**config.mk**
```make
export PLATFORM = ihp-sg13g2
export DESIGN_NAME = wb_serial_fifo_flat
export DESIGN_NICKNAME = d
export VERILOG_FILES = /design/src/rtl/wb_serial_fifo_if.sv /design/src/rtl/wb_serial_fifo.sv /design/src/flat_wrapper.sv
export SDC_FILE = /design/constraint.sdc
export NUM_CORES = 1
export LEC_CHECK = 0
export ABC_AREA = 1
export ABC_CLOCK_PERIOD_IN_PS = 2900
export BUFFER_PORTS_ARGS = -buffer_cell sg13g2_buf_2
export CAP_MARGIN = 5
export CORE_ASPECT_RATIO = 0.75
export CORE_UTILIZATION = 60
export DETAILED_ROUTE_END_ITERATION = 8
export PLACE_DENSITY = 0.8
export SKIP_LAST_GASP = 1
export SYNTH_ARGS = -nofsm -noshare
export SYNTH_HDL_FRONTEND = slang
export SYNTH_SLANG_ARGS = --single-unit
```
**constraint.sdc**
```tcl
create_clock -name wb_clk_i -period 2.9 [get_ports wb_clk_i]
set_input_delay 0.29 -clock wb_clk_i [delete_from_list [all_inputs] [get_ports wb_clk_i]]
set_output_delay 0.29 -clock wb_clk_i [all_outputs]
set_load 0.01 [all_outputs]
```
**src/rtl/wb_serial_fifo_if.sv**
```systemverilog
`default_nettype none
// ============================================================================
// Module      : wb_serial_fifo_if
// Description : Wishbone classic slave bus bundle for wb_serial_fifo.
//               The master modport belongs to the CPU side, and the slave
//               modport belongs to the FIFO bridge.
//               Signals:
//                 wb_adr_i  word address (only [3:0] is decoded by the slave)
//                 wb_dat_i  write data
//                 wb_dat_o  registered read data
//                 wb_we_i   write enable
//                 wb_sel_i  byte lane selects (lane 0 qualifies every write)
//                 wb_ack_o  single-cycle transfer acknowledge
//                 wb_cyc_i  bus cycle
//                 wb_stb_i  strobe
// Revision    : 1.0  initial release
// ============================================================================
interface wb_serial_fifo_if #(
   parameter int AW = 32,
   parameter int DW = 32
);
   logic [AW-1:0]   wb_adr_i;
   logic [DW-1:0]   wb_dat_i;
   logic [DW-1:0]   wb_dat_o;
   logic            wb_we_i;
   logic [DW/8-1:0] wb_sel_i;
   logic            wb_ack_o;
   logic            wb_cyc_i;
   logic            wb_stb_i;

   modport master (
      output wb_adr_i, wb_dat_i, wb_we_i, wb_sel_i, wb_cyc_i, wb_stb_i,
      input  wb_dat_o, wb_ack_o
   );

   modport slave (
      input  wb_adr_i, wb_dat_i, wb_we_i, wb_sel_i, wb_cyc_i, wb_stb_i,
      output wb_dat_o, wb_ack_o
   );
endinterface
`default_nettype wire

```
**src/rtl/wb_serial_fifo.sv**
```systemverilog
`default_nettype none
// ============================================================================
// Module      : wb_serial_fifo
// Description : Wishbone slave that buffers a byte-stream serial link in both
//               directions. It has a TX FIFO from the CPU to the USB serial
//               core and an RX FIFO from the core to the CPU. It also provides
//               level reporting, an RX threshold interrupt, a sticky TX
//               overflow flag and a flush for each direction.
//
//   Ports:
//     wb_clk_i    sole clock
//     wb_reset_i  asynchronous active-low reset
//     wb          Wishbone slave bundle (wb_serial_fifo_if.slave)
//     tx_data     TX FIFO head byte (show-ahead), toward the host
//     tx_valid    TX FIFO non-empty
//     tx_ready    core accepts tx_data this cycle
//     rx_data     byte from the host
//     rx_valid    rx_data valid
//     rx_ready    RX FIFO not full
//     dtr, rts    host modem lines, reported in ISR
//     irq         level interrupt, |(IER & ISR)
//
//   Register map (word address [3:0]):
//     0 RXDATA  R : [8] byte returned, [7:0] byte, then pops
//     1 TXDATA  W : push [7:0]; dropped and TXOVF set when full
//     2 IER     RW: [7:0]
//     3 ISR     R : {0,0,rts,dtr,TXOVF,rx>=thr,tx empty,rx non-empty}
//               W : bit3 set clears TXOVF
//     4 LEVEL   R : [31:16] TX count, [15:0] RX count
//     5 CTRL    W : bit0 flush RX, bit1 flush TX, [15:8] RX threshold
//               R : threshold in [15:8]
// Revision    : 1.0  initial release
// ============================================================================
module wb_serial_fifo #(
   parameter int AW       = 32,
   parameter int DW       = 32,
   parameter int TX_DEPTH = 64,
   parameter int RX_DEPTH = 64
) (
   input  wire                   wb_clk_i,
   input  wire                   wb_reset_i,
   wb_serial_fifo_if.slave       wb,
   output logic [7:0]            tx_data,
   output logic                  tx_valid,
   input  wire                   tx_ready,
   input  wire  [7:0]            rx_data,
   input  wire                   rx_valid,
   output logic                  rx_ready,
   input  wire                   dtr,
   input  wire                   rts,
   output logic                  irq
);

   // ------------------------------------------------------------------------
   // Constants
   // ------------------------------------------------------------------------
   localparam int TX_PW = $clog2(TX_DEPTH);
   localparam int TX_CW = TX_PW + 1;
   localparam int RX_PW = $clog2(RX_DEPTH);
   localparam int RX_CW = RX_PW + 1;

   localparam logic [3:0] ADR_RXDATA = 4'd0;
   localparam logic [3:0] ADR_TXDATA = 4'd1;
   localparam logic [3:0] ADR_IER    = 4'd2;
   localparam logic [3:0] ADR_ISR    = 4'd3;
   localparam logic [3:0] ADR_LEVEL  = 4'd4;
   localparam logic [3:0] ADR_CTRL   = 4'd5;

   localparam logic [TX_CW-1:0] TX_FULL_CNT = TX_CW'(TX_DEPTH);
   localparam logic [RX_CW-1:0] RX_FULL_CNT = RX_CW'(RX_DEPTH);

   // The threshold field is 8 bits wide. A deeper RX FIFO can never exceed
   // the programmable range, so the saturation value is capped at 255.
   localparam logic [7:0]  THR_MAX    = (RX_DEPTH > 255) ? 8'hFF : 8'(RX_DEPTH);
   localparam logic [31:0] RX_DEPTH_U = 32'(RX_DEPTH);

   // ------------------------------------------------------------------------
   // Bus decode
   // ------------------------------------------------------------------------
   logic            stb_valid;
   logic            wr_en;
   logic            rd_en;
   logic [3:0]      reg_adr;
   logic [7:0]      thr_wr;
   logic            ack_q;
   logic [DW-1:0]   dat_q;
   logic [DW-1:0]   rd_mux;

   // The ack term keeps a held strobe from being taken twice. This gives
   // back-to-back accesses an alternating ack pattern.
   assign stb_valid = wb.wb_cyc_i & wb.wb_stb_i & ~ack_q;
   // Byte lane 0 qualifies every register write, not only TXDATA.
   assign wr_en     = stb_valid & wb.wb_we_i & wb.wb_sel_i[0];
   assign rd_en     = stb_valid & ~wb.wb_we_i;
   assign reg_adr   = wb.wb_adr_i[3:0];
   assign thr_wr    = wb.wb_dat_i[15:8];

   assign wb.wb_ack_o = ack_q;
   assign wb.wb_dat_o = dat_q;

   // ------------------------------------------------------------------------
   // Control / status registers
   // ------------------------------------------------------------------------
   logic [7:0] ier;
   logic [7:0] rx_thr;
   logic       tx_ovf;
   logic [7:0] isr;

   // ------------------------------------------------------------------------
   // TX FIFO (bus -> core)
   // ------------------------------------------------------------------------
   logic [7:0]       tx_mem [TX_DEPTH];
   logic [TX_PW-1:0] tx_wr_ptr;
   logic [TX_PW-1:0] tx_rd_ptr;
   logic [TX_CW-1:0] tx_count;
   logic             tx_full;
   logic             tx_wr_req;
   logic             tx_push;
   logic             tx_pop;
   logic             tx_flush;
   logic             tx_ovf_set;

   // Full is judged on the count before this cycle. A bus push that arrives
   // while the FIFO is full is dropped, even when the core pops in the same
   // cycle.
   assign tx_full    = (tx_count == TX_FULL_CNT);
   assign tx_wr_req  = wr_en && (reg_adr == ADR_TXDATA);
   assign tx_push    = tx_wr_req & ~tx_full;
   assign tx_ovf_set = tx_wr_req & tx_full;
   assign tx_pop     = tx_valid & tx_ready;
   assign tx_flush   = wr_en && (reg_adr == ADR_CTRL) && wb.wb_dat_i[1];

   assign tx_valid   = (tx_count != '0);
   assign tx_data    = tx_mem[tx_rd_ptr];

   always_ff @(posedge wb_clk_i) begin
      if (tx_push) begin
         tx_mem[tx_wr_ptr] <= wb.wb_dat_i[7:0];
      end
   end

   // Flush has priority over any push or pop in the same cycle. Returning
   // both pointers to zero discards the FIFO contents.
   always_ff @(posedge wb_clk_i or negedge wb_reset_i) begin
      if (!wb_reset_i) begin
         tx_wr_ptr <= '0;
         tx_rd_ptr <= '0;
         tx_count  <= '0;
      end else if (tx_flush) begin
         tx_wr_ptr <= '0;
         tx_rd_ptr <= '0;
         tx_count  <= '0;
      end else begin
         if (tx_push) begin
            tx_wr_ptr <= tx_wr_ptr + TX_PW'(1);
         end
         if (tx_pop) begin
            tx_rd_ptr <= tx_rd_ptr + TX_PW'(1);
         end
         case ({tx_push, tx_pop})
            2'b10:   tx_count <= tx_count + TX_CW'(1);
            2'b01:   tx_count <= tx_count - TX_CW'(1);
            default: tx_count <= tx_count;
         endcase
      end
   end

   // ------------------------------------------------------------------------
   // RX FIFO (core -> bus)
   // ------------------------------------------------------------------------
   logic [7:0]       rx_mem [RX_DEPTH];
   logic [RX_PW-1:0] rx_wr_ptr;
   logic [RX_PW-1:0] rx_rd_ptr;
   logic [RX_CW-1:0] rx_count;
   logic             rx_nonempty;
   logic             rx_push;
   logic             rx_pop;
   logic             rx_flush;
   logic             rx_thr_hit;
   logic [7:0]       rx_head;

   // The RX FIFO cannot overflow. Backpressure is applied at the full count.
   assign rx_ready    = (rx_count != RX_FULL_CNT);
   assign rx_nonempty = (rx_count != '0);
   assign rx_push     = rx_valid & rx_ready;
   assign rx_pop      = rd_en && (reg_adr == ADR_RXDATA) && rx_nonempty;
   assign rx_flush    = wr_en && (reg_adr == ADR_CTRL) && wb.wb_dat_i[0];
   assign rx_head     = rx_mem[rx_rd_ptr];
   assign rx_thr_hit  = (32'(rx_count) >= 32'(rx_thr));

   always_ff @(posedge wb_clk_i) begin
      if (rx_push) begin
         rx_mem[rx_wr_ptr] <= rx_data;
      end
   end

   always_ff @(posedge wb_clk_i or negedge wb_reset_i) begin
      if (!wb_reset_i) begin
         rx_wr_ptr <= '0;
         rx_rd_ptr <= '0;
         rx_count  <= '0;
      end else if (rx_flush) begin
         rx_wr_ptr <= '0;
         rx_rd_ptr <= '0;
         rx_count  <= '0;
      end else begin
         if (rx_push) begin
            rx_wr_ptr <= rx_wr_ptr + RX_PW'(1);
         end
         if (rx_pop) begin
            rx_rd_ptr <= rx_rd_ptr + RX_PW'(1);
         end
         case ({rx_push, rx_pop})
            2'b10:   rx_count <= rx_count + RX_CW'(1);
            2'b01:   rx_count <= rx_count - RX_CW'(1);
            default: rx_count <= rx_count;
         endcase
      end
   end

   // ------------------------------------------------------------------------
   // Status and interrupt
   // ------------------------------------------------------------------------
   assign isr = {2'b00, rts, dtr, tx_ovf, rx_thr_hit, ~tx_valid, rx_nonempty};
   assign irq = |(ier & isr);

   always_ff @(posedge wb_clk_i or negedge wb_reset_i) begin
      if (!wb_reset_i) begin
         ier    <= 8'h00;
         rx_thr <= 8'h01;
         tx_ovf <= 1'b0;
      end else begin
         if (wr_en && (reg_adr == ADR_IER)) begin
            ier <= wb.wb_dat_i[7:0];
         end
         // A flush does not touch the overflow flag. Only an explicit ISR
         // write with bit 3 set clears it.
         if (tx_ovf_set) begin
            tx_ovf <= 1'b1;
         end else if (wr_en && (reg_adr == ADR_ISR) && wb.wb_dat_i[3]) begin
            tx_ovf <= 1'b0;
         end
         // A threshold of 0 would keep the interrupt asserted on an empty
         // FIFO, so it is stored as 1. Values above the depth could never be
         // reached, so they saturate to the depth.
         if (wr_en && (reg_adr == ADR_CTRL)) begin
            if (thr_wr == 8'h00) begin
               rx_thr <= 8'h01;
            end else if (32'(thr_wr) > RX_DEPTH_U) begin
               rx_thr <= THR_MAX;
            end else begin
               rx_thr <= thr_wr;
            end
         end
      end
   end

   // ------------------------------------------------------------------------
   // Read mux and bus response
   // ------------------------------------------------------------------------
   // Read data comes from the state before this cycle. An RX byte that
   // arrives in the same cycle as the read is not visible to that read.
   always_comb begin
      rd_mux = '0;
      case (reg_adr)
         ADR_RXDATA: begin
            if (rx_nonempty) begin
               rd_mux[8]   = 1'b1;
               rd_mux[7:0] = rx_head;
            end
         end
         ADR_IER:   rd_mux[7:0]   = ier;
         ADR_ISR:   rd_mux[7:0]   = isr;
         ADR_LEVEL: begin
            rd_mux[15:0]  = 16'(rx_count);
            rd_mux[31:16] = 16'(tx_count);
         end
         ADR_CTRL:  rd_mux[15:8]  = rx_thr;
         default:   rd_mux        = '0;
      endcase
   end

   always_ff @(posedge wb_clk_i or negedge wb_reset_i) begin
      if (!wb_reset_i) begin
         ack_q <= 1'b0;
         dat_q <= '0;
      end else begin
         ack_q <= stb_valid;
         if (stb_valid) begin
            dat_q <= wb.wb_we_i ? '0 : rd_mux;
         end
      end
   end

   // Address bits above [3:0], upper data bits and upper byte lanes are not
   // decoded.
   logic unused_bits;
   assign unused_bits = ^{wb.wb_adr_i[AW-1:4], wb.wb_dat_i[DW-1:16],
                          wb.wb_sel_i[DW/8-1:1]};

endmodule
`default_nettype wire

```
**src/flat_wrapper.sv**
```systemverilog
// flat-port wrapper written by rule: the top's interface ports become plain ports
module wb_serial_fifo_flat 
#(
   parameter int AW       = 32,
   parameter int DW       = 32,
   parameter int TX_DEPTH = 64,
   parameter int RX_DEPTH = 64
)
  (wb_clk_i, wb_reset_i, tx_data, tx_valid, tx_ready, rx_data, rx_valid, rx_ready, dtr, rts, irq, wb_wb_adr_i, wb_wb_dat_i, wb_wb_we_i, wb_wb_sel_i, wb_wb_cyc_i, wb_wb_stb_i, wb_wb_dat_o, wb_wb_ack_o);
  wb_serial_fifo_if #(.AW(AW), .DW(DW)) wb_i ();
  input  wire wb_clk_i;
  input  wire wb_reset_i;
  output logic [7:0] tx_data;
  output logic tx_valid;
  input  wire tx_ready;
  input  wire  [7:0] rx_data;
  input  wire rx_valid;
  output logic rx_ready;
  input  wire dtr;
  input  wire rts;
  output logic irq;
  input wire logic [$bits(wb_i.wb_adr_i)-1:0] wb_wb_adr_i;
  input wire logic [$bits(wb_i.wb_dat_i)-1:0] wb_wb_dat_i;
  input wire logic [$bits(wb_i.wb_we_i)-1:0] wb_wb_we_i;
  input wire logic [$bits(wb_i.wb_sel_i)-1:0] wb_wb_sel_i;
  input wire logic [$bits(wb_i.wb_cyc_i)-1:0] wb_wb_cyc_i;
  input wire logic [$bits(wb_i.wb_stb_i)-1:0] wb_wb_stb_i;
  output wire logic [$bits(wb_i.wb_dat_o)-1:0] wb_wb_dat_o;
  output wire logic [$bits(wb_i.wb_ack_o)-1:0] wb_wb_ack_o;
  assign wb_i.wb_adr_i = wb_wb_adr_i;
  assign wb_i.wb_dat_i = wb_wb_dat_i;
  assign wb_i.wb_we_i = wb_wb_we_i;
  assign wb_i.wb_sel_i = wb_wb_sel_i;
  assign wb_i.wb_cyc_i = wb_wb_cyc_i;
  assign wb_i.wb_stb_i = wb_wb_stb_i;
  assign wb_wb_dat_o = wb_i.wb_dat_o;
  assign wb_wb_ack_o = wb_i.wb_ack_o;
  wb_serial_fifo #(.AW(AW), .DW(DW), .TX_DEPTH(TX_DEPTH), .RX_DEPTH(RX_DEPTH)) u_core (.wb_clk_i(wb_clk_i), .wb_reset_i(wb_reset_i), .wb(wb_i), .tx_data(tx_data), .tx_valid(tx_valid), .tx_ready(tx_ready), .rx_data(rx_data), .rx_valid(rx_valid), .rx_ready(rx_ready), .dtr(dtr), .rts(rts), .irq(irq));
endmodule
```
==> qor.yml, run 1 <==
outcome:
  status: "finished, violations left"
  violations: "max-fanout violations"
logic_synthesis:
  ys_types: 35
  syn_avg_cell_area_sq_um: 15.84
  syn-instance-count: 6144
  synth-seq-area-share: 0.5547
  ys_warn_count: 1
  syn_area_sq_um: 97320
  ys_ff_latch: 1102
sta:
  grt_setup_unrepaired: "no"
  timing.fmax_ghz: 0.3635
  slew_headroom: 0.6716
  tightest_slew_ps: 823.4
  worst_slack_ps: 149.0
  final.setup_skew_ps: 26.12
  min_period_ps: 2751
  fin_tns_setup_ps: 0
  final_max_slew_viol_count: 0
  whs_ps: 73.93
  period_share: 0.9486
  drv_fanout: 1
  setup_viol: 0
  hold_violations: 0
routing:
  drc: 0
  vias_per_cell: 6.034
  wl_metal2_mm: 94.35
  ant_nets: 0
  wl_metal4_mm: 9.588
  dr_wl_metal3_mm: 111.1
  firstDrtPassIters: 5
  wl_per_cell_um: 28.52
  vias: 45848
  wirelength_mm: 216.7
  drt_iter0_markers: 2917
floorplanning:
  taps: 0
  io_pins: 129
  rows: 91
  initial_core_util: 0.6089
  core_area_sq_um: 159800
  dieArea_sq_um: 191900
  fp.dieW_um: 500.1
  fp.dieH_um: 383.8
global_routing:
  antenna_found_initial: 0
  grt_remaining_overflow: 0
  grt_usage: 0.1419
  grt_first_pass_wirelength_mm: 326.3
  grt_max_degree: 17
  grt_pass1_vias: 45851
cells_and_area:
  most-common-layout-cells: "nand2_1 (1362), o21ai_1 (1214), dfrbpq_1 (1101)"
  fin_cells: 7598
  final_common_cell: "nand2_1"
  final-seq-area_sq_um: 53990
  diodes: 0
  nNetsFinal: 7674
  drive_above_1_share: 0.04962
  fin_util: 0.7145
  area_growth_pct: 17.35
  fill_cells: 7124
  stdcell_area_sq_um: 114200
  multi_input_area_sq_um: 35620
pwr:
  p_leak_nw: 3567
  total_power_mw: 47.99
  ir_worst_vdd_uv: 13700
  power.density_nw_per_um2: 420.2
place:
  hpwl_mm: 163.7
  numPortBuffers: 72
  placed_area_sq_um: 105100
  gp_congestion: 0.5022
  place_inst: 7392
  place_ws_ps: 375.3
clock_tree:
  cts_tree: "done"
  clk_latency_ps: 430
  path_clk_slew_ps: 20
  cts_buffers: 187
  cts-root-buf: "buf_16"
  htree_levels: 5
  cts_buffer_depth: 4
  clock_sinks: 1102
  cts_setup_buffers: 0
worst_hold_path:
  hold_path.class: "input pin to flip-flop"
  hold_path.startpoint: "rx_data[3]"
  hold_end: "u_core.rx_mem[63][3]$_DFFE_PP_"
  min_path_cells: 3
run:
  cap_violations: 0
setup_path:
  critPathArrivalTime_ps: 3020
  r2r-start: "u_core.rx_rd_ptr[2]$_DFFE_PN0P_"
  path_max_fanout: 8
  crit_buf_inv: 6
  crit_family: "buffers and inverters"
  r2r_slack_ps: 210
  worst_setup_path_end_kind: "flip-flop"
  worstSetupPathType: "input pin to flip-flop"
  rr_endpoint: "u_core.wb.wb_dat_o[0]$_DFFE_PN0P_"
  path_common_cell: "nand2_1"
  crit_chain: "dlygate4sd3_1 > buf_2 > nand2_2 > dlygate4sd3_1 > nor2b_2 > nand2b_2 > nor2_2 > nand2_1 > inv_4 > nand2_1 > nor2_1 > buf_1 > nand2_1 > buf_1 > o21ai_1"
  worst-endpoint-required_ps: 3170
  slowest_stage: "dlygate4sd3_1"
  worstSetupStartpointType: "input pin"
  critPathMaxStageDelay_ps: 380
  rr_worst_depth: 12
==> cells by family after synthesis <==
group | synth area share
flops | 0.5547
mux | 0.002797
xor+xnor | 0.001193
simple gates | 0.2036
buf+inv | 0.07918
compound gates | 0.1584
other cells | 0.0001492
==> worst max-delay path by stage <==
| stage | startpoint | end | slack (ps) | depth (start not counted) |
|---|---|---|---|---|
| 3_3_place_gp | u_core.rx_rd_ptr[1]$_DFFE_PN0P_ | u_core.wb.wb_dat_o[1]$_DFFE_PN0P_ | 410 | 15 |
| 3_5_place_dp | u_core.rx_rd_ptr[2]$_DFFE_PN0P_ | u_core.wb.wb_dat_o[0]$_DFFE_PN0P_ | 380 | 12 |
| 6_report | wb_wb_cyc_i | u_core.tx_mem[36][3]$_DFFE_PP_ | 150 | 15 |
| 4_1_cts | u_core.tx_rd_ptr[0]$_DFFE_PN0P_ | tx_data[7] | -0.07 | 11 |
| 2_1_floorplan | wb_wb_adr_i[1] | u_core.rx_count[6]$_DFFE_PN0P_ | 1350 | 14 |
| 5_1_grt | wb_wb_cyc_i | u_core.tx_mem[58][0]$_DFFE_PP_ | 20 | 14 |
==> flip-flops by register name, indices dropped and copies added (netlist names), 6 cells and up <==
name                count
u_core.ier              8
u_core.rx_count         7
u_core.rx_mem         512
u_core.rx_rd_ptr        6
u_core.rx_thr           7
u_core.rx_wr_ptr        6
u_core.tx_count         7
u_core.tx_mem         512
u_core.tx_rd_ptr        6
u_core.tx_wr_ptr        6
u_core.wb.wb_dat_o     23
==> Yosys cell counts <==
| library cell | n | area share |
|---|---|---|
| tiehi | 1 | 0.000075 |
| nor2_1 | 171 | 0.013 |
| nor2b_2 | 2 | 0.00026 |
| mux2_1 | 15 | 0.0028 |
| inv_2 | 6 | 0.00045 |
| a21o_1 | 8 | 0.0010 |
| xnor2_1 | 8 | 0.0012 |
| buf_2 | 213 | 0.020 |
| buf_16 | 1 | 0.00047 |
| nor3_2 | 3 | 0.00050 |
| buf_1 | 267 | 0.020 |
| and3_1 | 3 | 0.00039 |
| nand2_2 | 12 | 0.0013 |
| dfrbpq_1 | 1102 | 0.55 |
| nor4_1 | 6 | 0.00067 |
| nand3_1 | 467 | 0.044 |
| buf_4 | 161 | 0.024 |
| nand3b_1 | 7 | 0.00091 |
| nand2b_1 | 323 | 0.030 |
| a21oi_2 | 2 | 0.00030 |
| inv_4 | 1 | 0.00011 |
| a22oi_1 | 96 | 0.011 |
| nor2b_1 | 17 | 0.0016 |
| a21oi_1 | 308 | 0.029 |
| nand2b_2 | 2 | 0.00030 |
| buf_8 | 6 | 0.0015 |
| a221oi_1 | 30 | 0.0045 |
| and2_1 | 14 | 0.0013 |
| nand2_1 | 1363 | 0.10 |
| inv_1 | 231 | 0.013 |
| nor2_2 | 13 | 0.0015 |
| nor3_1 | 56 | 0.0052 |
| nand4_1 | 14 | 0.0016 |
| o21ai_1 | 1214 | 0.11 |
| tielo | 1 | 0.000075 |
==> timing repair <==
item,CTS,global route
endpoints found under the hold margin,8,0
endpoints found under the setup margin,5,8
resized for setup,1,7
hold buffers,8,0
==> layout make-up <==
| class | instances | area share |
|---|---|---|
| flip-flops and latches | 1102 | 0.4727 |
| multi-input cells | 4154 | 0.3119 |
| clock buffers | 197 | 0.07825 |
| tie cells | 1033 | 0.06565 |
| repair buffers | 873 | 0.05986 |
| inverters | 238 | 0.01152 |
| clock inverters | 1 | 0.00006355 |
==> metal layers <==
metal / GRT usage / share of wire / up-vias
Metal5: 0.003137 / 0.0078 / -
Metal4: 0.003312 / 0.044 / 62
Metal3: 0.2685 / 0.51 / 1595
Metal2: 0.2928 / 0.44 / 21075
Metal1: - / - / 23116
==> worst reg2reg max path: cells and delay by family, from the launching register on <==
kind	cells	stage delay (ps)
compound gates	1	90
flops	1	250
buf+inv	4	750
simple gates	7	1490
==> power breakdown <==
part           switching [mW]  internal [mW]
Combinational            5.02           2.53
Sequential               1.13           24.6
Clock                    4.81           9.88
Total                    11.0           37.0
No activity file was read; power rests on OpenSTA's default activity.
==> inputs of run 2 (changes only) <==
Settings changed: BUFFER_PORTS_ARGS -buffer_cell sg13g2_buf_2 to -buffer_cell sg13g2_buf_4.
==> run 2 against run 1 <==
  * Non-clock buffer count decreased by 16
  * Die area unchanged
  * Clock skew decreased by 9.1 ps
  * Via count increased by 0.45%
  * Total power increased by 0.16%
  * Highest routed layer unchanged
  * Largest power group unchanged
  * Count of clock-buffer cells in the layout unchanged
  * The run still ends with max-fanout violations unresolved
  * Sequential cell count unchanged
  * Utilization increased by 0.12 points
  * Fmax decreased by 1.9%
  * Clock power about the same
  * Routed wire length increased by 0.74%
  * Hold slack improved by 14 ps
==> qor.yml, run 2 (synthesized netlist as in run 1, its figures left out) <==
sta:
  grt_setup_unrepaired: "no"
  setup_viol: 0
  drv_fanout: 1
  whs_ps: 87.69
  hold_violations: 0
  fin_tns_setup_ps: 0
  worst_slack_ps: 95.99
  period_share: 0.9669
  tightest_slew_ps: 811.7
  final.setup_skew_ps: 17.00
  final_max_slew_viol_count: 0
  timing.fmax_ghz: 0.3566
  min_period_ps: 2804
  slew_headroom: 0.6763
place:
  place_ws_ps: 440.9
  hpwl_mm: 164.2
  gp_congestion: 0.5066
  placed_area_sq_um: 105300
  numPortBuffers: 72
  place_inst: 7375
pwr:
  p_clk_frac: 0.305
  pwr-share-seq: 0.536
  power.density_nw_per_um2: 420.2
  swShare: 0.2282
  total_power_mw: 48.07
  p_sw_mw: 10.97
  ir_worst_vdd_uv: 11080
  p_leak_nw: 3568
  combPwrFrac: 0.159
  p_int_mw: 37.09
cells_and_area:
  stdcell_area_sq_um: 114400
  final_common_cell: "nand2_1"
  diodes: 0
  drive_above_1_share: 0.04854
  nNetsFinal: 7658
  most-common-layout-cells: "nand2_1 (1362), o21ai_1 (1214), dfrbpq_1 (1102)"
  fin_util: 0.7158
  fin_cells: 7582
  area_growth_pct: 17.54
global_routing:
  antenna_found_initial: 0
  grt_usage: 0.1432
  grt_max_degree: 17
  grt_remaining_overflow: 0
  grt_pass1_vias: 45995
  grt_first_pass_wirelength_mm: 328.7
run:
  cap_violations: 0
setup_path:
  rr_worst_depth: 14
  worstSetupStartpointType: "input pin"
  worst_setup_path_end_kind: "flip-flop"
  r2r-start: "u_core.rx_rd_ptr[0]$_DFFE_PN0P_"
  path_max_fanout: 8
  crit_start: "wb_wb_cyc_i"
  rr_endpoint: "u_core.wb.wb_dat_o[0]$_DFFE_PN0P_"
  worst-endpoint-required_ps: 3180
  critPathArrivalTime_ps: 3080
  r2r_slack_ps: 330
  worstSetupPathType: "input pin to flip-flop"
clock_tree:
  cts_tree: "done"
  clk_latency_ps: 410
  cts-root-buf: "buf_16"
  cts_buffer_depth: 4
  clock_sinks: 1102
  path_clk_slew_ps: 20
  htree_levels: 5
  cts_buffers: 187
routing:
  vias: 46056
  firstDrtPassIters: 5
  wirelength_mm: 218.3
  drc: 0
  wl_per_cell_um: 28.79
  drt_iter0_markers: 2867
  vias_per_cell: 6.074
  ant_nets: 0
worst_hold_path:
  min_path_cells: 2
  hold_end: "u_core.tx_wr_ptr[5]$_DFFE_PN0P_"
  hold_path.class: "input pin to flip-flop"
  hold_path.startpoint: "wb_wb_dat_i[1]"
floorplanning:
  taps: 0
  initial_core_util: 0.6089
  rows: 91
  fp.dieW_um: 500.1
  core_area_sq_um: 159800
  io_pins: 129
  dieArea_sq_um: 191900
  fp.dieH_um: 383.8
outcome:
  violations: "max-fanout violations"
  status: "finished, violations left"
run 2: cell types whose count changed in the layout (fill, tap and decap cells not counted), sizes merged:
cell         previous run  this run
buf                  1062      1045
dlygate4sd3             8         9
run 2: worst max-delay path by stage:
stage | slack [ps] | cells after the start | end
finish | 100 | 15 | u_core.tx_mem[4][0]$_DFFE_PP_
global route | 20 | 13 | tx_data[6]
CTS | 70 | 12 | tx_data[1]
detailed placement | 440 | 12 | u_core.tx_mem[28][3]$_DFFE_PP_
global placement | 490 | 14 | u_core.wb.wb_dat_o[0]$_DFFE_PN0P_
floorplan | 1350 | 14 | u_core.rx_count[6]$_DFFE_PN0P_
run 2: layout make-up:
type	count	area, sq um
clock buffers	197	8936
clock inverters	1	7.258
fillers	7080	45430
inverters	238	1317
multi-input cells	4154	35630
flip-flops and latches	1102	53990
tie cells	1033	7497
repair buffers	857	7025
run 2: what timing repair did:
action / CTS / global route
endpoints found under the setup margin: 0 / 13
endpoints found under the hold margin: 11 / 0
hold buffers: 9 / 0
resized for setup: 0 / 8
setup buffers: 0 / 0
run 2: worst max-delay path: stages:
cell and delay (ps):
dlygate4sd3_1 350, buf_4 90, nand2_2 30, dlygate4sd3_1 380, nor2b_2 140, nand2b_2 140, nor2_2 100, nand2_1 240
inv_4 100, nand2_1 150, nor2_1 320, nand2_1 410, buf_1 220, nand2_1 70, o21ai_1 50
run 2: layer usage:
layer / GRT usage / wire length, um / vias to the layer above
Metal4: 0.004775 / 10060 / 61
Metal2: 0.2976 / 95280 / 21299
Metal3: 0.2695 / 112000 / 1621
Metal1: - / - / 23075
Metal5: 0.001551 / 956 / -
run 2: power groups by stage:
stage	Clock, mW	Sequential (mW)	Combinational (mW)
3_3_place_gp	0	25.8	7.05
5_1_grt	15.2	25.9	8.39
6_report	14.7	25.7	7.64
3_5_place_dp	0	25.8	7.29
4_1_cts	14.6	25.7	7.42
2_1_floorplan	0	25.4	4.98
==> inputs of run 3 (changes only) <==
--- a/config.mk
+++ b/config.mk
@@ -11,7 +11,7 @@
 export CAP_MARGIN = 5
 export CORE_ASPECT_RATIO = 0.75
-export CORE_UTILIZATION = 60
+export CORE_UTILIZATION = 65
 export DETAILED_ROUTE_END_ITERATION = 8
-export PLACE_DENSITY = 0.8
+export PLACE_DENSITY = 0.86
 export SKIP_LAST_GASP = 1
 export SYNTH_ARGS = -nofsm -noshare
==> constraint.sdc (replaced) <==
create_clock -name wb_clk_i -period 2.9 [get_ports wb_clk_i]
set_input_delay 0.58 -clock wb_clk_i [delete_from_list [all_inputs] [get_ports wb_clk_i]]
set_output_delay 0.58 -clock wb_clk_i [all_outputs]
set_load 0.01 [all_outputs]
==> run 3 against run 2 <==
  * The flow still finishes with violations (max-fanout violations)
  * Fmax rose by 2.3%
  * Clock power barely moved
  * Critical path depth fell by 2
  * Largest cell class unchanged
  * Via count rose by 2.8%
  * Largest power group unchanged
  * Sequential share of layout area fell by 0.11 points
  * Utilization rose by 5.6 points
  * Hold slack improved by 200 ps
  * Clock skew rose by 2.1 ps
  * Total power rose by 0.36%
  * Global-route usage rose by 1.5 points
==> qor.yml, run 3 (synthesized netlist as in run 1, its figures left out) <==
outcome:
  status: "finished, violations left"
  violations: "max-fanout violations"
place:
  place_ws_ps: 240.3
  gp_congestion: 0.5268
  numPortBuffers: 72
  hpwl_mm: 163.8
  place_inst: 7401
routing:
  dr_wl_metal3_mm: 107.7
  wl_per_cell_um: 29.43
  firstDrtPassIters: 5
  drt_iter0_markers: 3763
  wl_metal2_mm: 99.45
  vias_per_cell: 6.231
  wl_metal4_mm: 14.74
  ant_nets: 0
  vias: 47352
  wirelength_mm: 223.6
  drc: 0
global_routing:
  grt_usage: 0.1580
  antenna_found_initial: 0
  grt_first_pass_wirelength_mm: 337.0
  grt_pass1_vias: 46179
  grt_remaining_overflow: 0
  grt_max_degree: 17
floorplanning:
  fp.dieW_um: 481.8
  dieArea_sq_um: 178300
  fp.dieH_um: 370.1
  taps: 0
  initial_core_util: 0.6554
  core_area_sq_um: 148500
  io_pins: 129
  rows: 88
clock_tree:
  htree_levels: 5
  cts_buffers: 187
  path_clk_slew_ps: 20
  clk_latency_ps: 410
  cts_hold_buffers: 0
  cts_buffer_depth: 4
  cts-root-buf: "buf_16"
  clock_sinks: 1102
  cts_tree: "done"
sta:
  final_max_slew_viol_count: 0
  fin_tns_setup_ps: 0
  setup_viol: 0
  grt_setup_unrepaired: "yes"
  timing.fmax_ghz: 0.3648
  tightest_slew_ps: 797.4
  drv_fanout: 1
  final.setup_skew_ps: 19.07
  hold_violations: 0
  period_share: 0.9453
  min_period_ps: 2741
  slew_headroom: 0.6820
  worst_slack_ps: 158.6
setup_path:
  path_max_fanout: 8
  slowest_stage: "dfrbpq_1"
  worstSetupPathType: "flip-flop to primary output"
  r2r-start: "u_core.rx_rd_ptr[0]$_DFFE_PN0P_"
  critPathMaxStageDelay_ps: 230
  rr_endpoint: "u_core.wb.wb_dat_o[0]$_DFFE_PN0P_"
  worst-endpoint-required_ps: 2320
  worst_setup_path_end_kind: "primary output"
  worstSetupStartpointType: "flip-flop"
  critPathArrivalTime_ps: 2160
  crit_chain: "inv_2 > nor2_2 > buf_8 > buf_8 > buf_1 > and2_1 > a221oi_1 > o21ai_1 > a22oi_1 > nor2_1 > nor3_1 > nor2_2 > buf_4"
  r2r_slack_ps: 350
  rr_worst_depth: 17
worst_hold_path:
  hold_path.startpoint: "u_core.rx_mem[36][5]$_DFFE_PP_"
  min_path_cells: 2
  hold_end: "u_core.rx_mem[36][5]$_DFFE_PP_"
  hold_path.class: "flip-flop to flip-flop"
cells_and_area:
  final-seq-area_sq_um: 53990
  fill_cells: 5792
  final_common_cell: "nand2_1"
  most-common-layout-cells: "nand2_1 (1362), o21ai_1 (1214), dfrbpq_1 (1100)"
  nNetsFinal: 7676
  diodes: 0
  fin_cells: 7600
  area_growth_pct: 17.82
  multi_input_area_sq_um: 35630
  drive_above_1_share: 0.05592
pwr:
  p_leak_nw: 2927
  ir_worst_vdd_uv: 15300
  power.density_nw_per_um2: 420.7
run:
  cap_violations: 0
## run 3: layout make-up
| type | instances | share of cell area |
|---|---|---|
| Inverter | 238 | 0.01154 |
| Tie cell | 1033 | 0.06538 |
| Clock buffer | 197 | 0.07793 |
| Multi-Input combinational cell | 4154 | 0.3107 |
| Sequential cell | 1102 | 0.4708 |
| Clock inverter | 1 | 0.00006329 |
| Timing Repair Buffer | 875 | 0.06356 |
## run 3: metrics by stage
stage / util / cell area [sq um] / power [mW] / hold slack, ps
global placement: 0.7110 / 105600 / 32.72 / 271.0
floorplan: - / 104800 / 30.37 / 265.0
detailed placement: 0.7110 / 105600 / 33.12 / 278.4
finish: 0.7722 / 114700 / 48.24 / 282.7
global route: 0.7722 / 114700 / 49.59 / 252.7
CTS: 0.7715 / 114600 / 47.81 / 247.7
## run 3: worst max path at each step
stage	depth (start not counted)	slack (ps)	from	end
floorplan	14	1060	wb_wb_adr_i[1]	u_core.rx_count[6]$_DFFE_PN0P_
finish	13	160	u_core.tx_rd_ptr[1]$_DFFE_PN0P_	tx_data[7]
detailed placement	11	240	wb_wb_we_i	u_core.tx_mem[4][4]$_DFFE_PP_
global placement	11	360	wb_wb_we_i	u_core.tx_mem[4][0]$_DFFE_PP_
global route	13	-40	u_core.tx_rd_ptr[1]$_DFFE_PN0P_	tx_data[7]
CTS	12	-50	u_core.tx_rd_ptr[0]$_DFFE_PN0P_	tx_data[7]
## run 3: repair_timing
item	CTS	global route
pin swaps	2	7
gates cloned	0	0
endpoints found under the setup margin	8	8
gates resized for setup	12	24
setup buffers	0	1
## run 3: power breakdown
group | switching [mW] | internal, mW
Sequential | 1.16 | 24.6
Clock | 4.80 | 9.88
Combinational | 5.09 | 2.69
## run 3: worst max-delay path: cells and delay by family, from the launching register on
kind | cells | cell delay (ps)
compound gates | 3 | 450
buf+inv | 5 | 540
flops | 1 | 230
simple gates | 5 | 520
## run 3: metal layers
metal / GRT usage / share of wire / vias up
Metal4: 0.008118 / 0.066 / 88
Metal5: 0.003365 / 0.0077 / -
Metal3: 0.2787 / 0.48 / 2393
Metal1: - / - / 23128
Metal2: 0.3464 / 0.44 / 21743
